`config.mk`:
```
export PLATFORM = ihp-sg13g2
export DESIGN_NAME = cs015_display_scan
export DESIGN_NICKNAME = d
export VERILOG_FILES = /design/src/rtl/cs015_display_scan_pkg.sv /design/src/rtl/bcd_to_7seg.sv /design/src/rtl/cs015_display_scan.sv
export SDC_FILE = /design/constraint.sdc
export NUM_CORES = 1
export LEC_CHECK = 0
export ABC_AREA = 0
export BUFFER_PORTS_ARGS = -buffer_cell sg13g2_buf_1
export CORE_AREA = 18 18 81 84
export CTS_CLUSTER_SIZE = 7
export DETAILED_ROUTE_END_ITERATION = 16
export DIE_AREA = 0 0 99 102
export PLACE_DENSITY_LB_ADDON = 0.08
export SYNTH_ARGS = -nofsm -noshare
export SYNTH_HDL_FRONTEND = slang
export SYNTH_SLANG_ARGS = --single-unit
```
`constraint.sdc`:
```
create_clock -name clk -period 1.7 [get_ports clk]
set_input_delay 0.085 -clock clk [delete_from_list [all_inputs] [get_ports clk]]
set_output_delay 0.085 -clock clk [all_outputs]
set_load 0.02 [all_outputs]
```
`src/rtl/cs015_display_scan_pkg.sv`:
```
// rtl/cs015_display_scan_pkg.sv - segment codes and digit-enable constants for the display scanner
package cs015_display_scan_pkg;

  // Active-high segment codes, bit order {g,f,e,d,c,b,a}
  localparam logic [6:0] SEG_0     = 7'b0111111;
  localparam logic [6:0] SEG_1     = 7'b0000110;
  localparam logic [6:0] SEG_2     = 7'b1011011;
  localparam logic [6:0] SEG_3     = 7'b1001111;
  localparam logic [6:0] SEG_4     = 7'b1100110;
  localparam logic [6:0] SEG_5     = 7'b1101101;
  localparam logic [6:0] SEG_6     = 7'b1111101;
  localparam logic [6:0] SEG_7     = 7'b0000111;
  localparam logic [6:0] SEG_8     = 7'b1111111;
  localparam logic [6:0] SEG_9     = 7'b1101111;
  localparam logic [6:0] SEG_BLANK = 7'b0000000;

  localparam logic [1:0] AN_UNITS  = 2'b01;
  localparam logic [1:0] AN_TENS   = 2'b10;

endpackage

```
`src/rtl/bcd_to_7seg.sv`:
```
// rtl/bcd_to_7seg.sv - decimal digit to active-high 7-segment code, blank for 10..15
module bcd_to_7seg
  import cs015_display_scan_pkg::*;
(
  input  logic [3:0] digit,
  output logic [6:0] seg
);

  always_comb begin
    seg = SEG_BLANK;
    case (digit)
      4'd0: seg = SEG_0;
      4'd1: seg = SEG_1;
      4'd2: seg = SEG_2;
      4'd3: seg = SEG_3;
      4'd4: seg = SEG_4;
      4'd5: seg = SEG_5;
      4'd6: seg = SEG_6;
      4'd7: seg = SEG_7;
      4'd8: seg = SEG_8;
      4'd9: seg = SEG_9;
      default: seg = SEG_BLANK;
    endcase
  end

endmodule

```
`src/rtl/cs015_display_scan.sv`:
```
// rtl/cs015_display_scan.sv - samples a 0..15 count, scans it onto two 7-segment digits, counts wraps
module cs015_display_scan
  import cs015_display_scan_pkg::*;
#(
  parameter int SCAN_DIV = 4,
  parameter int WRAP_W   = 4
) (
  input  logic              clk,
  input  logic              CLR,
  input  logic [3:0]        Q,
  output logic [6:0]        seg,
  output logic [1:0]        an,
  output logic              wrap,
  output logic [WRAP_W-1:0] wrap_cnt
);

  localparam int              PRE_W    = (SCAN_DIV > 1) ? $clog2(SCAN_DIV) : 1;
  localparam logic [PRE_W-1:0] PRE_LAST = PRE_W'(SCAN_DIV - 1);

  logic [3:0]        q_r_q, q_r_d;
  logic [PRE_W-1:0]  prescaler_q, prescaler_d;
  logic              digit_sel_q, digit_sel_d;
  logic              wrap_q, wrap_d;
  logic [WRAP_W-1:0] wrap_cnt_q, wrap_cnt_d;

  logic              tens;
  logic [3:0]        units;
  logic [3:0]        digit_mux;
  logic [6:0]        dec_seg;

  always_comb begin
    q_r_d       = Q;
    wrap_d      = (q_r_q == 4'hF) && (Q == 4'h0);
    wrap_cnt_d  = wrap_cnt_q + WRAP_W'(wrap_d);
    prescaler_d = prescaler_q + PRE_W'(1);
    digit_sel_d = digit_sel_q;
    if (prescaler_q == PRE_LAST) begin
      prescaler_d = '0;
      digit_sel_d = ~digit_sel_q;
    end
  end

  always_ff @(posedge clk or negedge CLR) begin
    if (!CLR) begin
      q_r_q       <= 4'h0;
      prescaler_q <= '0;
      digit_sel_q <= 1'b0;
      wrap_q      <= 1'b0;
      wrap_cnt_q  <= '0;
    end else begin
      q_r_q       <= q_r_d;
      prescaler_q <= prescaler_d;
      digit_sel_q <= digit_sel_d;
      wrap_q      <= wrap_d;
      wrap_cnt_q  <= wrap_cnt_d;
    end
  end

  // Tens digit of a 0..15 value is only ever 0 or 1
  always_comb begin
    tens      = (q_r_q >= 4'd10);
    units     = tens ? (q_r_q - 4'd10) : q_r_q;
    digit_mux = digit_sel_q ? 4'd1 : units;
  end

  bcd_to_7seg u_dec (
    .digit (digit_mux),
    .seg   (dec_seg)
  );

  // Leading-zero blanking keeps the tens enable asserted but drives no segments
  always_comb begin
    an  = digit_sel_q ? AN_TENS : AN_UNITS;
    seg = (digit_sel_q && !tens) ? SEG_BLANK : dec_seg;
  end

  assign wrap     = wrap_q;
  assign wrap_cnt = wrap_cnt_q;

endmodule

```
# Yosys cells after proc, flatten, opt, wreduce, memory -nomap -nowiden
# Memories as Yosys holds them, arrays and structs flattened.
# Cells that the tools add are included.
word_totals:
  regBits: 12
  latchBits: 0
  ramBits: 0
  romBits: 112
  output_inout_bits: 14
  wordCells: 22
  mem_count: 1
classes:
  add_sub_neg: 3
  multipliers: 0
  div_mod_pow: 0
  n_lt_le_gt_ge: 1
  eq_ne: 2
  shift: 0
  mux: 5
  bitwise: 1
  reduce_logical: 4
mem_list:
  columns: ["memory", "words", "word_bits", "read_ports", "rd_clocked_by_memory_dff", "wr", "line", "rtl"]
  rows:
  - ["(name not given)", 16, 7, 1, 0, 0, "bcd_to_7seg.sv:11", "case (digit)"]
ops:
  columns: ["cell", "count"]
  rows:
  - ["$mux 4", 2]
  - ["$mux 7", 1]
  - ["$add 4x1->4", 1]
  - ["$eq 4x4->1 const B", 1]
  - ["$ge 4x4->1 const B", 1]
  - ["$logic_not 4->1", 1]
  - ["$mux 2", 2]
  - ["$sub 4x4->4 const B", 1]
  - ["$add 2x1->2 const B", 1]
  - ["$eq 2x2->1 const B", 1]
  - ["$logic_and 1x1->1", 2]
  - ["$logic_not 1->1", 1]
  - ["$not 1->1", 1]

# Logic depth before layout (Yosys ltp)
# Gate-level depths: netlist of the first run.
# An unclocked memory read counts as a cell.
logic_depth:
  depth_word: 5
  ltp_mapped: 5
  ltp_nobuf: 4

# By module
# Synthesis of the first run repeated with hierarchy kept, for this count alone.
unflattened:
  cells_unflattened: 70
  area_unflattened_um2: 1148.5
by_module_without_submodules:
  columns: ["mod", "instances", "cells_per_inst", "area_per_inst_um2", "seq_area_each_um2"]
  rows:
  - ["cs015_display_scan", 1, 47, 939.9, 587.9]
  - ["bcd_to_7seg", 1, 23, 208.6, 0.0]

# Worst setup path before layout of the first run
# Ideal clock, no wire load.
synth_timing:
  path_kind: "reg2reg"
  start: "register q_r_q[1]"
  end: "register wrap_cnt_q[3], in the netlist wrap_cnt[3]"
  setup_time_ns: 0.124
  t_arrival_ns: 0.732
  t_required_ns: 1.576
  path_slack_ns: 0.844
  stages_incl_launch_ff: 6
  n_path_buf: 1
  cell_sequence: "dfrbpq_1 > buf_4 > nand2_2 > nor3_2 > nand4_1 > xnor2_1"
synth_via:
  elab_chain_len: 3
synth_lines:
  columns: ["element", "line", "rtl"]
  rows:
  - ["from (decl)", "cs015_display_scan.sv:20", "logic [3:0] q_r_q, q_r_d;"]
  - ["from (signal assigned)", "cs015_display_scan.sv:51", "q_r_q <= q_r_d;"]
  - ["$eq 4x4->1", "cs015_display_scan.sv:33", "wrap_d = (q_r_q == 4'hF) && (Q == 4'h0);"]
  - ["$logic_and 1x1->1", "cs015_display_scan.sv:33", null]
  - ["net wrap_d", "cs015_display_scan.sv:23", "logic wrap_q, wrap_d;"]
  - ["$add 4x1->4", "cs015_display_scan.sv:34", "wrap_cnt_d = wrap_cnt_q + WRAP_W'(wrap_d);"]
  - ["net wrap_cnt_d[3]", "cs015_display_scan.sv:24", "logic [WRAP_W-1:0] wrap_cnt_q, wrap_cnt_d;"]
  - ["to (signal assigned)", "cs015_display_scan.sv:55", "wrap_cnt_q <= wrap_cnt_d;"]
  - ["to (decl)", "cs015_display_scan.sv:24", null]
# The timed path passes the listed nets, and every way through them passes these cells.
# A chain may end at the register's enable or synchronous reset.

# Final worst setup path of the first run
layout_timing:
  start: "input port Q[3]"
  end: "register wrap_cnt_q[3], in the netlist wrap_cnt[3]"
layout_via:
  elab_chain_len: 3
layout_lines:
  columns: ["element", "line", "rtl"]
  rows:
  - ["from (decl)", "cs015_display_scan.sv:10", "input logic [3:0] Q,"]
  - ["$logic_not 4->1", "cs015_display_scan.sv:33", null]
  - ["$logic_and 1x1->1", "cs015_display_scan.sv:33", null]
  - ["net wrap_d", "cs015_display_scan.sv:23", null]
  - ["$add 4x1->4", "cs015_display_scan.sv:34", null]
  - ["net wrap_cnt_d[3]", "cs015_display_scan.sv:24", null]
# The timed path passes the listed nets, and every way through them passes these cells.

==> impl_results.html, run 1 <==
<table>
<tr><th>Metric</th><th>Value</th></tr>
<tr><th colspan="2">Run status</th></tr>
<tr><td>Status</td><td>completed</td></tr>
<tr><th colspan="2">Timing</th></tr>
<tr><td>Setup TNS</td><td>0 ps</td></tr>
<tr><td>RSZ-0062 raised after global routing</td><td>no</td></tr>
<tr><td>Final Slew Violations</td><td>0</td></tr>
<tr><td>Post-route fraction of the period consumed by the critical path</td><td>0.6569</td></tr>
<tr><td>Pins over their fanout limit</td><td>0</td></tr>
<tr><td>Hold Violations, Final</td><td>0</td></tr>
<tr><td>Worst setup skew after layout</td><td>3.355 ps</td></tr>
<tr><td>Relative slew slack</td><td>0.9146</td></tr>
<tr><td>Actual transition at the worst max-transition pin</td><td>roughly 210 ps</td></tr>
<tr><td>Final setup fails</td><td>0</td></tr>
<tr><td>Hold WS</td><td>between 10 and 15 ps</td></tr>
<tr><td>Achievable frequency</td><td>roughly 0.9 GHz</td></tr>
<tr><td>Post-layout min period</td><td>approximately 1100 ps</td></tr>
<tr><th colspan="2">Setup path</th></tr>
<tr><td>Cell count of the worst reg-to-reg path</td><td>5</td></tr>
<tr><td>Critical path peak fanout</td><td>5</td></tr>
<tr><td>Startpoint of the worst-slack reg-to-reg timing path</td><td>q_r_q[1]</td></tr>
<tr><td>CP startpoint kind</td><td>input port</td></tr>
<tr><td>Cell family with the largest share of critical-path delay</td><td>simple AND/OR/NAND/NOR gates</td></tr>
<tr><td>CP max stage delay</td><td>360 ps</td></tr>
<tr><td>Endpoint type of the worst setup path</td><td>register</td></tr>
<tr><td>Buf+Inv Stages, Crit Path</td><td>2</td></tr>
<tr><td>Worst path slowest cell</td><td>dlygate4sd3_1</td></tr>
<tr><td>Worst Path Class, Setup</td><td>in2reg</td></tr>
<tr><td>CP required</td><td>1760 ps</td></tr>
<tr><td>Cells traversed along the worst timing path</td><td>dlygate4sd3_1, buf_1, or4_1, nor3_2, nand4_1, xnor2_1</td></tr>
<tr><td>Worst R2R Setup Slack</td><td>~660 ps</td></tr>
<tr><td>Worst R2R End</td><td>wrap_cnt[3]</td></tr>
<tr><td>Worst path arrival time</td><td>1170 ps</td></tr>
<tr><th colspan="2">GRT</th></tr>
<tr><td>Number of antenna violations at the first check in global routing</td><td>0</td></tr>
<tr><td>First-pass GRT wire length</td><td>2995 µm</td></tr>
<tr><td>Remaining global-route overflow</td><td>0</td></tr>
<tr><td>Pin count of the biggest net entering global routing</td><td>9</td></tr>
<tr><td>Total Routing Usage GR</td><td>0.02764</td></tr>
<tr><td>Via count of the first global-routing pass</td><td>499</td></tr>
<tr><th colspan="2">Routing</th></tr>
<tr><td>Metal3 wirelength from detailed routing</td><td>approximately 900 µm</td></tr>
<tr><td>Final routed wire length divided by cell count</td><td>21.05 µm</td></tr>
<tr><td>Number of search-and-repair iterations in the first detailed-routing pass</td><td>4</td></tr>
<tr><td>Number of vias in the routed layout</td><td>445</td></tr>
<tr><td>Routed Antenna Nets</td><td>0</td></tr>
<tr><td>Final routed DRC violation total</td><td>0</td></tr>
<tr><td>Drt initial violations</td><td>19</td></tr>
<tr><td>Sum of routed wire segments on Metal2</td><td>around 900 µm</td></tr>
<tr><td>Ratio of routed vias to standard cells</td><td>5.298</td></tr>
<tr><td>Detailed-route wire length</td><td>1768 µm</td></tr>
<tr><td>Metal4 wirelength from detailed routing</td><td>0 µm</td></tr>
<tr><th colspan="2">Logic synthesis</th></tr>
<tr><td>Seq cells post-synth</td><td>12</td></tr>
<tr><td>Number of synthesis warnings</td><td>1</td></tr>
<tr><td>Synthesized area</td><td>around 0.0011 mm²</td></tr>
<tr><td>Average cell area after synthesis</td><td>roughly 18 µm²</td></tr>
<tr><td>Count of distinct cell types in the synthesized netlist</td><td>22</td></tr>
<tr><td>Post-synthesis net count</td><td>65</td></tr>
<tr><td>Proportion of synthesized chip area in sequential cells</td><td>0.5464</td></tr>
<tr><td>Cell count after synthesis</td><td>59</td></tr>
<tr><td>Most instantiated flip-flop cell in the synthesis netlist</td><td>dfrbpq_1</td></tr>
<tr><th colspan="2">Clock network</th></tr>
<tr><td>CTS buffer count</td><td>3</td></tr>
<tr><td>TritonCTS Sinks</td><td>12</td></tr>
<tr><td>Buffer depth of the longest clock path</td><td>2</td></tr>
<tr><td>Clk root buf</td><td>buf_2</td></tr>
<tr><td>Number of H-tree levels</td><td>1</td></tr>
<tr><td>Clock slew at reported path FFs</td><td>60 ps</td></tr>
<tr><td>CTS tree</td><td>built</td></tr>
<tr><td>Clock latency on the worst-skew pair</td><td>160 ps</td></tr>
<tr><th colspan="2">Final layout</th></tr>
<tr><td>Layout overhead on the synthesized area</td><td>17.71%</td></tr>
<tr><td>Area taken by multi-input logic gates</td><td>408.2 µm²</td></tr>
<tr><td>Layout net count</td><td>92</td></tr>
<tr><td>Filler cell count</td><td>291</td></tr>
<tr><td>Non-Filler Instances</td><td>84</td></tr>
<tr><td>Flip-flop and latch area</td><td>587.9 µm²</td></tr>
<tr><td>Antenna Diode Count</td><td>0</td></tr>
<tr><td>Share of post-route cells with drive strength above 1</td><td>0.05952</td></tr>
<tr><th colspan="2">Power</th></tr>
<tr><td>Static leakage</td><td>between 150 and 200 nW</td></tr>
<tr><td>Power per cell area</td><td>between 400 and 500 mW/mm²</td></tr>
<tr><td>Total power after layout</td><td>536.3 µW</td></tr>
<tr><td>Maximum resistive drop on vdd</td><td>between 0.002 and 0.003 V</td></tr>
<tr><th colspan="2">Hold path</th></tr>
<tr><td>Number of cells traversed by the worst hold path</td><td>1</td></tr>
<tr><td>Hold Crit Class</td><td>in2reg</td></tr>
<tr><td>Critical hold path startpoint</td><td>Q[2]</td></tr>
<tr><td>Capture endpoint of the worst hold path</td><td>q_r_q[2]</td></tr>
<tr><th colspan="2">Job</th></tr>
<tr><td>Max-cap check violation count</td><td>0</td></tr>
<tr><th colspan="2">Placement</th></tr>
<tr><td>Routability congestion estimate from global placement</td><td>0.4761</td></tr>
<tr><td>Number of placed instances with taps included</td><td>78</td></tr>
<tr><td>Input/output buffers</td><td>19</td></tr>
<tr><td>Post-detail-place hpwl</td><td>~1500 µm</td></tr>
<tr><th colspan="2">Die</th></tr>
<tr><td>Die X-Extent</td><td>99 µm</td></tr>
<tr><td>Tap cell instance count</td><td>0</td></tr>
<tr><td>Core region area</td><td>~0.0040 mm²</td></tr>
<tr><td>Standard-cell row count</td><td>17</td></tr>
<tr><td>Vertical extent of the die</td><td>a little over 100 µm</td></tr>
<tr><td>Die Area</td><td>0.01010 mm²</td></tr>
<tr><td>Number of I/O pins</td><td>20</td></tr>
<tr><td>Effective utilization at floorplan</td><td>0.2683</td></tr>
</table>
[state kept, by name, summed over array words and instances (netlist names)]
name         count
wrap_cnt         4
prescaler_q      2
q_r_q            4
wrap             1
digit_sel_q      1
[worst reg2reg max path: stages (launching register included)]
cell and delay [ps]:
dfrbpq_1 230, buf_1 150, nand2_2 90, nor3_2 190, nand4_1 170, xnor2_1 110
[cell usage after synthesis (all sizes together), types with 2 or more instances]
| cell | number | area (µm²) |
|---|---|---|
| a22oi | 2 | 21.70 |
| nor2 | 6 | 43.55 |
| a21oi | 2 | 18.14 |
| and2 | 2 | 18.14 |
| o21ai | 3 | 27.22 |
| buf | 4 | 52.62 |
| nand2 | 5 | 39.92 |
| dfrbpq | 12 | 587.9 |
| inv | 5 | 27.22 |
| xnor2 | 6 | 87.09 |
| nand4 | 2 | 21.77 |
| xor2 | 3 | 43.55 |
[kinds of logic (layout without fill, tap and decap cells)]
kind of cell / after synthesis / after routing / synth area share
xor+xnor: 9 / 9 / 0.1214
simple gates: 20 / 20 / 0.1703
compound gates: 9 / 9 / 0.08763
buf+inv: 9 / 34 / 0.07420
flops: 12 / 12 / 0.5464
[metal layers]
layer | track usage | up-vias | share of wire
Metal1 | - | 254 | -
Metal4 | 0 | 0 | 0
Metal3 | 0.04385 | 0 | 0.50
Metal5 | 0 | - | 0
Metal2 | 0.06911 | 191 | 0.50
[worst max-delay path by stage]
| stage | startpoint | end | slack, ps | cells past startpoint |
|---|---|---|---|---|
| after floorplan | q_r_q[1] | wrap_cnt[3] | 840 | 5 |
| final | Q[3] | wrap_cnt[3] | 580 | 6 |
| after CTS | q_r_q[1] | seg[6] | 590 | 6 |
| after global placement | q_r_q[1] | wrap_cnt[3] | 690 | 5 |
| after global routing | q_r_q[1] | seg[6] | 490 | 6 |
| after detailed placement | q_r_q[1] | wrap_cnt[3] | 660 | 5 |
[report_power, final]
| group | switching (mW) | internal (mW) |
|---|---|---|
| logic | 0.0320 | 0.0230 |
| registers | 0.00818 | 0.385 |
| clock network | 0.0522 | 0.0352 |
[cell type report]
| class | count | share of cell area |
|---|---|---|
| flip-flops and latches | 12 | 0.4642 |
| clock buffers | 3 | 0.02149 |
| multi-input cells | 38 | 0.3223 |
| inverters | 5 | 0.02149 |
| repair buffers | 26 | 0.1705 |
[placed cells by master (no fill, tap or decap)]
cell,instances
buf_1,23
dfrbpq_1,12
nor2_1,6
xnor2_1,6
inv_1,5
nand2_1,4
o21ai_1,3
xor2_1,3
buf_2,3
dlygate4sd3_1,3
a21oi_1,2
and2_1,2
a22oi_1,2
nand4_1,2
nand2_2,1
nor4_1,1
a21o_1,1
nor2b_1,1
a221oi_1,1
or4_1,1
nor3_2,1
nand3_1,1
[what timing repair did]
item                                    in CTS  in global routing
hold buffers                                 0                  3
hold endpoints to repair                     0                  3
resized for setup                            0                  0
endpoints found under the setup margin       0                  0
setup buffers                                0                  0
[stage by stage]
step | util | worst slack [ps] | cell area [µm²]
final | 0.3158 | 583.2 | 1266
after global routing | 0.3158 | 494.9 | 1266
after CTS | 0.3036 | 589.3 | 1217
after detailed placement | 0.2968 | 661.4 | 1190
after global placement | 0.2968 | 692.3 | 1190
after floorplan | - | 843.6 | 1076
(Power assumes the default switching activity.)
==> run 2, diff against run 1 <==
==> constraint.sdc (replaced) <==
create_clock -name clk -period 1 [get_ports clk]
set_input_delay 0.05 -clock clk [delete_from_list [all_inputs] [get_ports clk]]
set_output_delay 0.05 -clock clk [all_outputs]
set_load 0.02 [all_outputs]
==> impl_results.html, run 2 (synthesized netlist as in run 1, its figures left out) <==
<table>
<tr><th>Metric</th><th>Value</th></tr>
<tr><th colspan="2">Timing</th></tr>
<tr><td>Post-layout min period</td><td>922.0 ps</td></tr>
<tr><td>Hold WS</td><td>123.8 ps (was 10.98 ps)</td></tr>
<tr><td>Post-route fraction of the period consumed by the critical path</td><td>0.9220</td></tr>
<tr><td>Relative slew slack</td><td>0.9289 (was 0.9146)</td></tr>
<tr><td>Setup TNS</td><td>0 ps (unchanged)</td></tr>
<tr><td>Worst setup skew after layout</td><td>3.607 ps (was 3.355 ps)</td></tr>
<tr><td>Final setup fails</td><td>0 (unchanged)</td></tr>
<tr><td>RSZ-0062 raised after global routing</td><td>yes (was no)</td></tr>
<tr><td>Actual transition at the worst max-transition pin</td><td>178.3 ps (was 214.1 ps)</td></tr>
<tr><td>Final Slew Violations</td><td>0 (unchanged)</td></tr>
<tr><td>Pins over their fanout limit</td><td>0 (unchanged)</td></tr>
<tr><td>Hold Violations, Final</td><td>0 (unchanged)</td></tr>
<tr><td>Achievable frequency</td><td>1.085 GHz</td></tr>
<tr><th colspan="2">Clock network</th></tr>
<tr><td>Buffer depth of the longest clock path</td><td>2 (unchanged)</td></tr>
<tr><td>Clock slew at reported path FFs</td><td>70 ps (was 60 ps)</td></tr>
<tr><td>CTS tree</td><td>built (unchanged)</td></tr>
<tr><td>Clk root buf</td><td>buf_2 (unchanged)</td></tr>
<tr><td>TritonCTS Sinks</td><td>12 (unchanged)</td></tr>
<tr><td>CTS buffer count</td><td>3 (unchanged)</td></tr>
<tr><td>Number of H-tree levels</td><td>1 (unchanged)</td></tr>
<tr><td>Clock latency on the worst-skew pair</td><td>160 ps (about the same)</td></tr>
<tr><th colspan="2">Routing</th></tr>
<tr><td>Drt initial violations</td><td>53 (was 19)</td></tr>
<tr><td>Ratio of routed vias to standard cells</td><td>5.356 (was 5.298)</td></tr>
<tr><td>Number of search-and-repair iterations in the first detailed-routing pass</td><td>4 (unchanged)</td></tr>
<tr><td>Metal4 wirelength from detailed routing</td><td>18 µm (was 0 µm)</td></tr>
<tr><td>Final routed wire length divided by cell count</td><td>21.63 µm (was 21.05 µm)</td></tr>
<tr><td>Final routed DRC violation total</td><td>0 (unchanged)</td></tr>
<tr><td>Number of vias in the routed layout</td><td>482 (was 445)</td></tr>
<tr><td>Routed Antenna Nets</td><td>0 (unchanged)</td></tr>
<tr><td>Metal3 wirelength from detailed routing</td><td>915 µm (was 882 µm)</td></tr>
<tr><td>Sum of routed wire segments on Metal2</td><td>1012 µm (was 886 µm)</td></tr>
<tr><td>Detailed-route wire length</td><td>1947 µm (was 1768 µm)</td></tr>
<tr><th colspan="2">GRT</th></tr>
<tr><td>Number of antenna violations at the first check in global routing</td><td>0 (unchanged)</td></tr>
<tr><td>Total Routing Usage GR</td><td>0.03004 (was 0.02764)</td></tr>
<tr><td>Via count of the first global-routing pass</td><td>512 (was 499)</td></tr>
<tr><td>GR Layer Usage Metal3</td><td>0.04422 (was 0.04385)</td></tr>
<tr><td>First-pass GRT wire length</td><td>3240 µm (was 2995 µm)</td></tr>
<tr><td>Metal4 Use GR</td><td>0 (unchanged)</td></tr>
<tr><td>Metal2 Track Usage GR</td><td>0.07945 (was 0.06911)</td></tr>
<tr><td>Pin count of the biggest net entering global routing</td><td>9 (unchanged)</td></tr>
<tr><td>Remaining global-route overflow</td><td>0 (unchanged)</td></tr>
<tr><td>Most heavily used metal layer in global routing</td><td>Metal2 (unchanged)</td></tr>
<tr><th colspan="2">Power</th></tr>
<tr><td>Power per cell area</td><td>684.1 mW/mm² (was 423.4 mW/mm²)</td></tr>
<tr><td>Maximum resistive drop on vdd</td><td>0.007137 V (was 0.002804 V)</td></tr>
<tr><td>Total power after layout</td><td>940.9 µW (was 536.3 µW)</td></tr>
<tr><td>Static leakage</td><td>168.4 nW (was 172.1 nW)</td></tr>
<tr><th colspan="2">Die</th></tr>
<tr><td>Die X-Extent</td><td>99 µm (unchanged)</td></tr>
<tr><td>Vertical extent of the die</td><td>102 µm (unchanged)</td></tr>
<tr><td>Die Area</td><td>0.01010 mm² (unchanged)</td></tr>
<tr><td>Core region area</td><td>0.004010 mm² (unchanged)</td></tr>
<tr><td>Tap cell instance count</td><td>0 (unchanged)</td></tr>
<tr><td>Standard-cell row count</td><td>17 (unchanged)</td></tr>
<tr><td>Effective utilization at floorplan</td><td>0.2683 (unchanged)</td></tr>
<tr><td>Number of I/O pins</td><td>20 (unchanged)</td></tr>
<tr><th colspan="2">Run status</th></tr>
<tr><td>Status</td><td>completed (unchanged)</td></tr>
<tr><th colspan="2">Setup path</th></tr>
<tr><td>Endpoint type of the worst setup path</td><td>output pin (was register)</td></tr>
<tr><td>Worst path arrival time</td><td>870 ps (was 1170 ps)</td></tr>
<tr><td>Worst R2R End</td><td>wrap_cnt[3] (unchanged)</td></tr>
<tr><td>Worst R2R Setup Slack</td><td>110 ps (was 660 ps)</td></tr>
<tr><td>CP required</td><td>950 ps (was 1760 ps)</td></tr>
<tr><td>CP startpoint kind</td><td>register (was input port)</td></tr>
<tr><td>Cell family with the largest share of critical-path delay</td><td>flip-flops (was simple AND/OR/NAND/NOR gates)</td></tr>
<tr><td>Cell count of the worst reg-to-reg path</td><td>4 (was 5)</td></tr>
<tr><td>Worst path slowest cell</td><td>dfrbpq_2 (was dlygate4sd3_1)</td></tr>
<tr><td>Cells traversed along the worst timing path</td><td>buf_8, xnor2_1, and2_1, nor2_1, buf_2 (was dlygate4sd3_1, buf_1, or4_1, nor3_2, nand4_1, xnor2_1)</td></tr>
<tr><td>Critical path peak fanout</td><td>6 (was 5)</td></tr>
<tr><td>Buf+Inv Stages, Crit Path</td><td>2 (unchanged)</td></tr>
<tr><td>First element of the critical path</td><td>q_r_q[1] (was Q[3])</td></tr>
<tr><td>CP max stage delay</td><td>230 ps (was 360 ps)</td></tr>
<tr><td>Worst Path Class, Setup</td><td>reg2out (was in2reg)</td></tr>
<tr><td>Startpoint of the worst-slack reg-to-reg timing path</td><td>q_r_q[3] (was q_r_q[1])</td></tr>
<tr><th colspan="2">Final layout</th></tr>
<tr><td>Share of post-route cells with drive strength above 1</td><td>0.2222 (was 0.05952)</td></tr>
<tr><td>Layout overhead on the synthesized area</td><td>27.83% (was 17.71%)</td></tr>
<tr><td>Leading cell type in the layout, fill and taps excluded</td><td>buf_1 (unchanged)</td></tr>
<tr><td>Share of the core filled with cells in the final layout</td><td>0.3430 (was 0.3158)</td></tr>
<tr><td>Most frequent cells in the layout</td><td>buf_1 (18), buf_2 (11), dfrbpq_1 (8), nor2_1 (6), xnor2_1 (6) (was buf_1 (23), dfrbpq_1 (12), nor2_1 (6), xnor2_1 (6), inv_1 (5))</td></tr>
<tr><td>Layout net count</td><td>98 (was 92)</td></tr>
<tr><td>Antenna Diode Count</td><td>0 (unchanged)</td></tr>
<tr><th colspan="2">Placement</th></tr>
<tr><td>Input/output buffers</td><td>19 (unchanged)</td></tr>
<tr><td>Post-detail-place hpwl</td><td>1514 µm (was 1458 µm)</td></tr>
<tr><td>Routability congestion estimate from global placement</td><td>0.4781 (was 0.4761)</td></tr>
<tr><th colspan="2">Hold path</th></tr>
<tr><td>Critical hold path startpoint</td><td>Q[2] (unchanged)</td></tr>
<tr><td>Capture endpoint of the worst hold path</td><td>wrap (was q_r_q[2])</td></tr>
<tr><td>Number of cells traversed by the worst hold path</td><td>3 (was 1)</td></tr>
<tr><td>Hold Crit Class</td><td>in2reg (unchanged)</td></tr>
<tr><th colspan="2">Job</th></tr>
<tr><td>Max-cap check violation count</td><td>0 (unchanged)</td></tr>
</table>
## run 2: cell types whose count changed in the layout (fill, tap and decap cells not counted)
cell,change
dfrbpq_1,-4
dlygate4sd3_1,+1
buf_8,+2
inv_2,+1
inv_1,-1
buf_2,+8
dfrbpq_2,+4
buf_1,-5
## run 2: where the power goes
group,switching (mW),internal (mW)
combinational,0.0600,0.0560
sequential,0.0132,0.658
clock,0.0938,0.0601
total,0.167,0.774
## run 2: worst max-delay path by stage
| stage | slack (ps) | depth (start not counted) | endpoint |
|---|---|---|---|
| 5_1_grt | -10 | 5 | seg[6] |
| 3_3_place_gp | 100 | 5 | wrap_cnt[3] |
| 4_1_cts | 2 | 5 | seg[0] |
| 2_1_floorplan | 140 | 5 | wrap_cnt[3] |
| 3_5_place_dp | 60 | 4 | wrap_cnt[3] |
| 6_report | 80 | 5 | seg[0] |
## run 2: final cells by class
type                       instances  area, µm²
clock buffer                       3      27.22
fill                             279       2635
inverter                           5      29.03
multi-input combinational         38      408.2
sequential                        12      595.1
timing repair buffer              32      315.7
## run 2: metrics by stage
step	instances	worst slack (ps)	area [µm²]
after floorplan	59	143.6	1076
after global placement	80	99.82	1207
after global routing	90	-12.28	1375
after detailed placement	80	64.21	1207
final	90	78.02	1375
after CTS	87	2.474	1303
## run 2: timing repair
action | in CTS | in global routing
hold endpoints to repair | 4 | 0
cloned | 0 | 0
setup endpoints to repair | 4 | 8
hold buffers | 4 | 0
gates resized for setup | 2 | 14
setup buffers | 0 | 3
pin swaps | 1 | 2
## run 2: tightest hold or removal path: stages
cell and delay [ps]:
buf_1 50, or4_1 90, nor3_2 60
## run 2: per-layer routing
| layer | up-vias | share of wire |
|---|---|---|
| Metal5 | - | 0 |
| Metal3 | 5 | 0.47 |
| Metal4 | 0 | 0.0092 |
| Metal1 | 267 | - |
| Metal2 | 210 | 0.52 |
==> run 3, diff against run 2 <==
==> constraint.sdc (replaced) <==
create_clock -name clk -period 1.1 [get_ports clk]
set_input_delay 0.055 -clock clk [delete_from_list [all_inputs] [get_ports clk]]
set_output_delay 0.055 -clock clk [all_outputs]
set_load 0.02 [all_outputs]
==> impl_results.html, run 3 (synthesized netlist as in run 1, its figures left out) <==
<table>
<tr><th>Metric</th><th>Value</th></tr>
<tr><th colspan="2">Final layout</th></tr>
<tr><td>Most frequent cells in the layout</td><td>buf_1 (17), dfrbpq_1 (10), buf_2 (8), nor2_1 (6), xnor2_1 (6) (was buf_1 (18), buf_2 (11), dfrbpq_1 (8), nor2_1 (6), xnor2_1 (6))</td></tr>
<tr><td>Leading cell type in the layout, fill and taps excluded</td><td>buf_1 (unchanged)</td></tr>
<tr><td>Non-Filler Instances</td><td>84 (was 90)</td></tr>
<tr><td>Layout net count</td><td>92 (was 98)</td></tr>
<tr><td>Antenna Diode Count</td><td>0 (unchanged)</td></tr>
<tr><td>Share of post-route cells with drive strength above 1</td><td>0.1548 (was 0.2222)</td></tr>
<tr><td>Layout overhead on the synthesized area</td><td>20.07% (was 27.83%)</td></tr>
<tr><th colspan="2">Routing</th></tr>
<tr><td>Final routed DRC violation total</td><td>0 (unchanged)</td></tr>
<tr><td>Number of search-and-repair iterations in the first detailed-routing pass</td><td>4 (unchanged)</td></tr>
<tr><td>Routed Antenna Nets</td><td>0 (unchanged)</td></tr>
<tr><td>Metal3 wirelength from detailed routing</td><td>865 µm (was 915 µm)</td></tr>
<tr><td>Number of vias in the routed layout</td><td>462 (was 482)</td></tr>
<tr><td>Ratio of routed vias to standard cells</td><td>5.500 (was 5.356)</td></tr>
<tr><td>Final routed wire length divided by cell count</td><td>21.85 µm (was 21.63 µm)</td></tr>
<tr><td>Metal4 wirelength from detailed routing</td><td>5 µm (was 18 µm)</td></tr>
<tr><td>Detailed-route wire length</td><td>1835 µm (was 1947 µm)</td></tr>
<tr><td>Sum of routed wire segments on Metal2</td><td>964 µm (was 1012 µm)</td></tr>
<tr><td>Drt initial violations</td><td>24 (was 53)</td></tr>
<tr><th colspan="2">Run status</th></tr>
<tr><td>Status</td><td>completed (unchanged)</td></tr>
<tr><th colspan="2">Timing</th></tr>
<tr><td>Achievable frequency</td><td>0.9526 GHz</td></tr>
<tr><td>Relative slew slack</td><td>0.9390 (was 0.9289)</td></tr>
<tr><td>Hold WS</td><td>149.8 ps (was 123.8 ps)</td></tr>
<tr><td>Actual transition at the worst max-transition pin</td><td>152.9 ps (was 178.3 ps)</td></tr>
<tr><td>RSZ-0062 raised after global routing</td><td>yes (unchanged)</td></tr>
<tr><td>Pins over their fanout limit</td><td>0 (unchanged)</td></tr>
<tr><td>Final setup fails</td><td>0 (unchanged)</td></tr>
<tr><td>Hold Violations, Final</td><td>0 (unchanged)</td></tr>
<tr><td>Post-layout min period</td><td>1050 ps</td></tr>
<tr><td>Final Slew Violations</td><td>0 (unchanged)</td></tr>
<tr><td>Worst setup skew after layout</td><td>5.243 ps (was 3.607 ps)</td></tr>
<tr><td>Post-route fraction of the period consumed by the critical path</td><td>0.9544</td></tr>
<tr><th colspan="2">Power</th></tr>
<tr><td>Static leakage</td><td>174.1 nW (was 168.4 nW)</td></tr>
<tr><td>Power per cell area</td><td>644.3 mW/mm² (was 684.1 mW/mm²)</td></tr>
<tr><td>Maximum resistive drop on vdd</td><td>0.003180 V (was 0.007137 V)</td></tr>
<tr><th colspan="2">Clock network</th></tr>
<tr><td>Clock slew at reported path FFs</td><td>60 ps (was 70 ps)</td></tr>
<tr><td>Number of H-tree levels</td><td>1 (unchanged)</td></tr>
<tr><td>Buffer depth of the longest clock path</td><td>2 (unchanged)</td></tr>
<tr><td>CTS buffer count</td><td>3 (unchanged)</td></tr>
<tr><td>CTS tree</td><td>built (unchanged)</td></tr>
<tr><td>TritonCTS Sinks</td><td>12 (unchanged)</td></tr>
<tr><td>Clk root buf</td><td>buf_2 (unchanged)</td></tr>
<tr><td>Clock latency on the worst-skew pair</td><td>160 ps (about the same)</td></tr>
<tr><th colspan="2">Placement</th></tr>
<tr><td>Input/output buffers</td><td>19 (unchanged)</td></tr>
<tr><td>Routability congestion estimate from global placement</td><td>0.4778 (was 0.4781)</td></tr>
<tr><td>Number of placed instances with taps included</td><td>78 (was 80)</td></tr>
<tr><td>Post-detail-place hpwl</td><td>1515 µm (was 1514 µm)</td></tr>
<tr><th colspan="2">Setup path</th></tr>
<tr><td>Worst Path Class, Setup</td><td>in2reg (was reg2out)</td></tr>
<tr><td>Worst path arrival time</td><td>1100 ps (was 870 ps)</td></tr>
<tr><td>Critical path peak fanout</td><td>4 (was 6)</td></tr>
<tr><td>CP required</td><td>1150 ps (was 950 ps)</td></tr>
<tr><td>Endpoint type of the worst setup path</td><td>register (was output pin)</td></tr>
<tr><td>CP startpoint kind</td><td>input port (was register)</td></tr>
<tr><th colspan="2">Die</th></tr>
<tr><td>Number of I/O pins</td><td>20 (unchanged)</td></tr>
<tr><td>Die Area</td><td>0.01010 mm² (unchanged)</td></tr>
<tr><td>Die X-Extent</td><td>99 µm (unchanged)</td></tr>
<tr><td>Core region area</td><td>0.004010 mm² (unchanged)</td></tr>
<tr><td>Tap cell instance count</td><td>0 (unchanged)</td></tr>
<tr><td>Vertical extent of the die</td><td>102 µm (unchanged)</td></tr>
<tr><td>Effective utilization at floorplan</td><td>0.2683 (unchanged)</td></tr>
<tr><td>Standard-cell row count</td><td>17 (unchanged)</td></tr>
<tr><th colspan="2">GRT</th></tr>
<tr><td>Pin count of the biggest net entering global routing</td><td>9 (unchanged)</td></tr>
<tr><td>Via count of the first global-routing pass</td><td>463 (was 512)</td></tr>
<tr><td>Total Routing Usage GR</td><td>0.02774 (was 0.03004)</td></tr>
<tr><td>Remaining global-route overflow</td><td>0 (unchanged)</td></tr>
<tr><td>First-pass GRT wire length</td><td>3002 µm (was 3240 µm)</td></tr>
<tr><td>Number of antenna violations at the first check in global routing</td><td>0 (unchanged)</td></tr>
<tr><th colspan="2">Hold path</th></tr>
<tr><td>Hold Crit Class</td><td>in2async (was in2reg)</td></tr>
<tr><th colspan="2">Job</th></tr>
<tr><td>Max-cap check violation count</td><td>0 (unchanged)</td></tr>
</table>
## run 3: what timing repair did
item                                    4_1_cts  5_1_grt
endpoints found under the setup margin        0        9
hold buffers                                  4        0
setup buffers                                 0        1
gates resized for setup                       0        7
hold endpoints to repair                      4        0
## run 3: metal layers
metal / GRT usage / share of wire / up-vias
Metal5: 0 / 0 / -
Metal3: 0.04013 / 0.47 / 4
Metal4: 0 / 0.0027 / 0
Metal2: 0.07428 / 0.53 / 205
Metal1: - / - / 253
## run 3: worst paths after layout
| kind | slack (ps) | end | startpoint | cells past startpoint |
|---|---|---|---|---|
| setup / recovery | 50 | wrap_cnt[1] | Q[2] | 7 |
| hold / removal | 150 | wrap_cnt[2] | CLR | 1 |
| setup reg to reg | 260 | wrap_cnt[1] | q_r_q[3] | 5 |
| hold reg to reg | 280 | prescaler_q[1] | prescaler_q[1] | 1 |
| max in group asynchronous | 750 | q_r_q[2] | CLR | 2 |
| min in group clk | 280 | prescaler_q[1] | prescaler_q[1] | 1 |
## run 3: area by class of cell
class	instances	area (µm²)
timing repair buffer	26	234.1
sequential	12	591.5
clock buffer	3	27.22
multi-input combinational	38	411.9
inverter	5	27.22
fill	274	2718
## run 3: power by group
part           switching, mW  internal (mW)
Clock                 0.0783         0.0545
Sequential            0.0130          0.597
Combinational         0.0505         0.0384
Total                  0.142          0.690
## run 3: per-stage QoR
step | TNS (ps) | cell area [µm²] | util | setup slack, ps | power [mW]
floorplan | 0 | 1076 | - | 243.6 | 0.6705
global route | -39.27 | 1292 | 0.3222 | -13.50 | 0.8598
global placement | 0 | 1192 | 0.2973 | 177.7 | 0.7010
CTS | 0 | 1285 | 0.3204 | 7.891 | 0.8384
detailed placement | 0 | 1192 | 0.2973 | 129.9 | 0.7002
finish | 0 | 1292 | 0.3222 | 50.21 | 0.8324
## run 3: worst max-delay path, stage by stage
cell and delay (ps):
dlygate4sd3_1 360, buf_1 70, or4_1 200, nor3_2 140, buf_2 120, nand2_2 50, xnor2_1 90
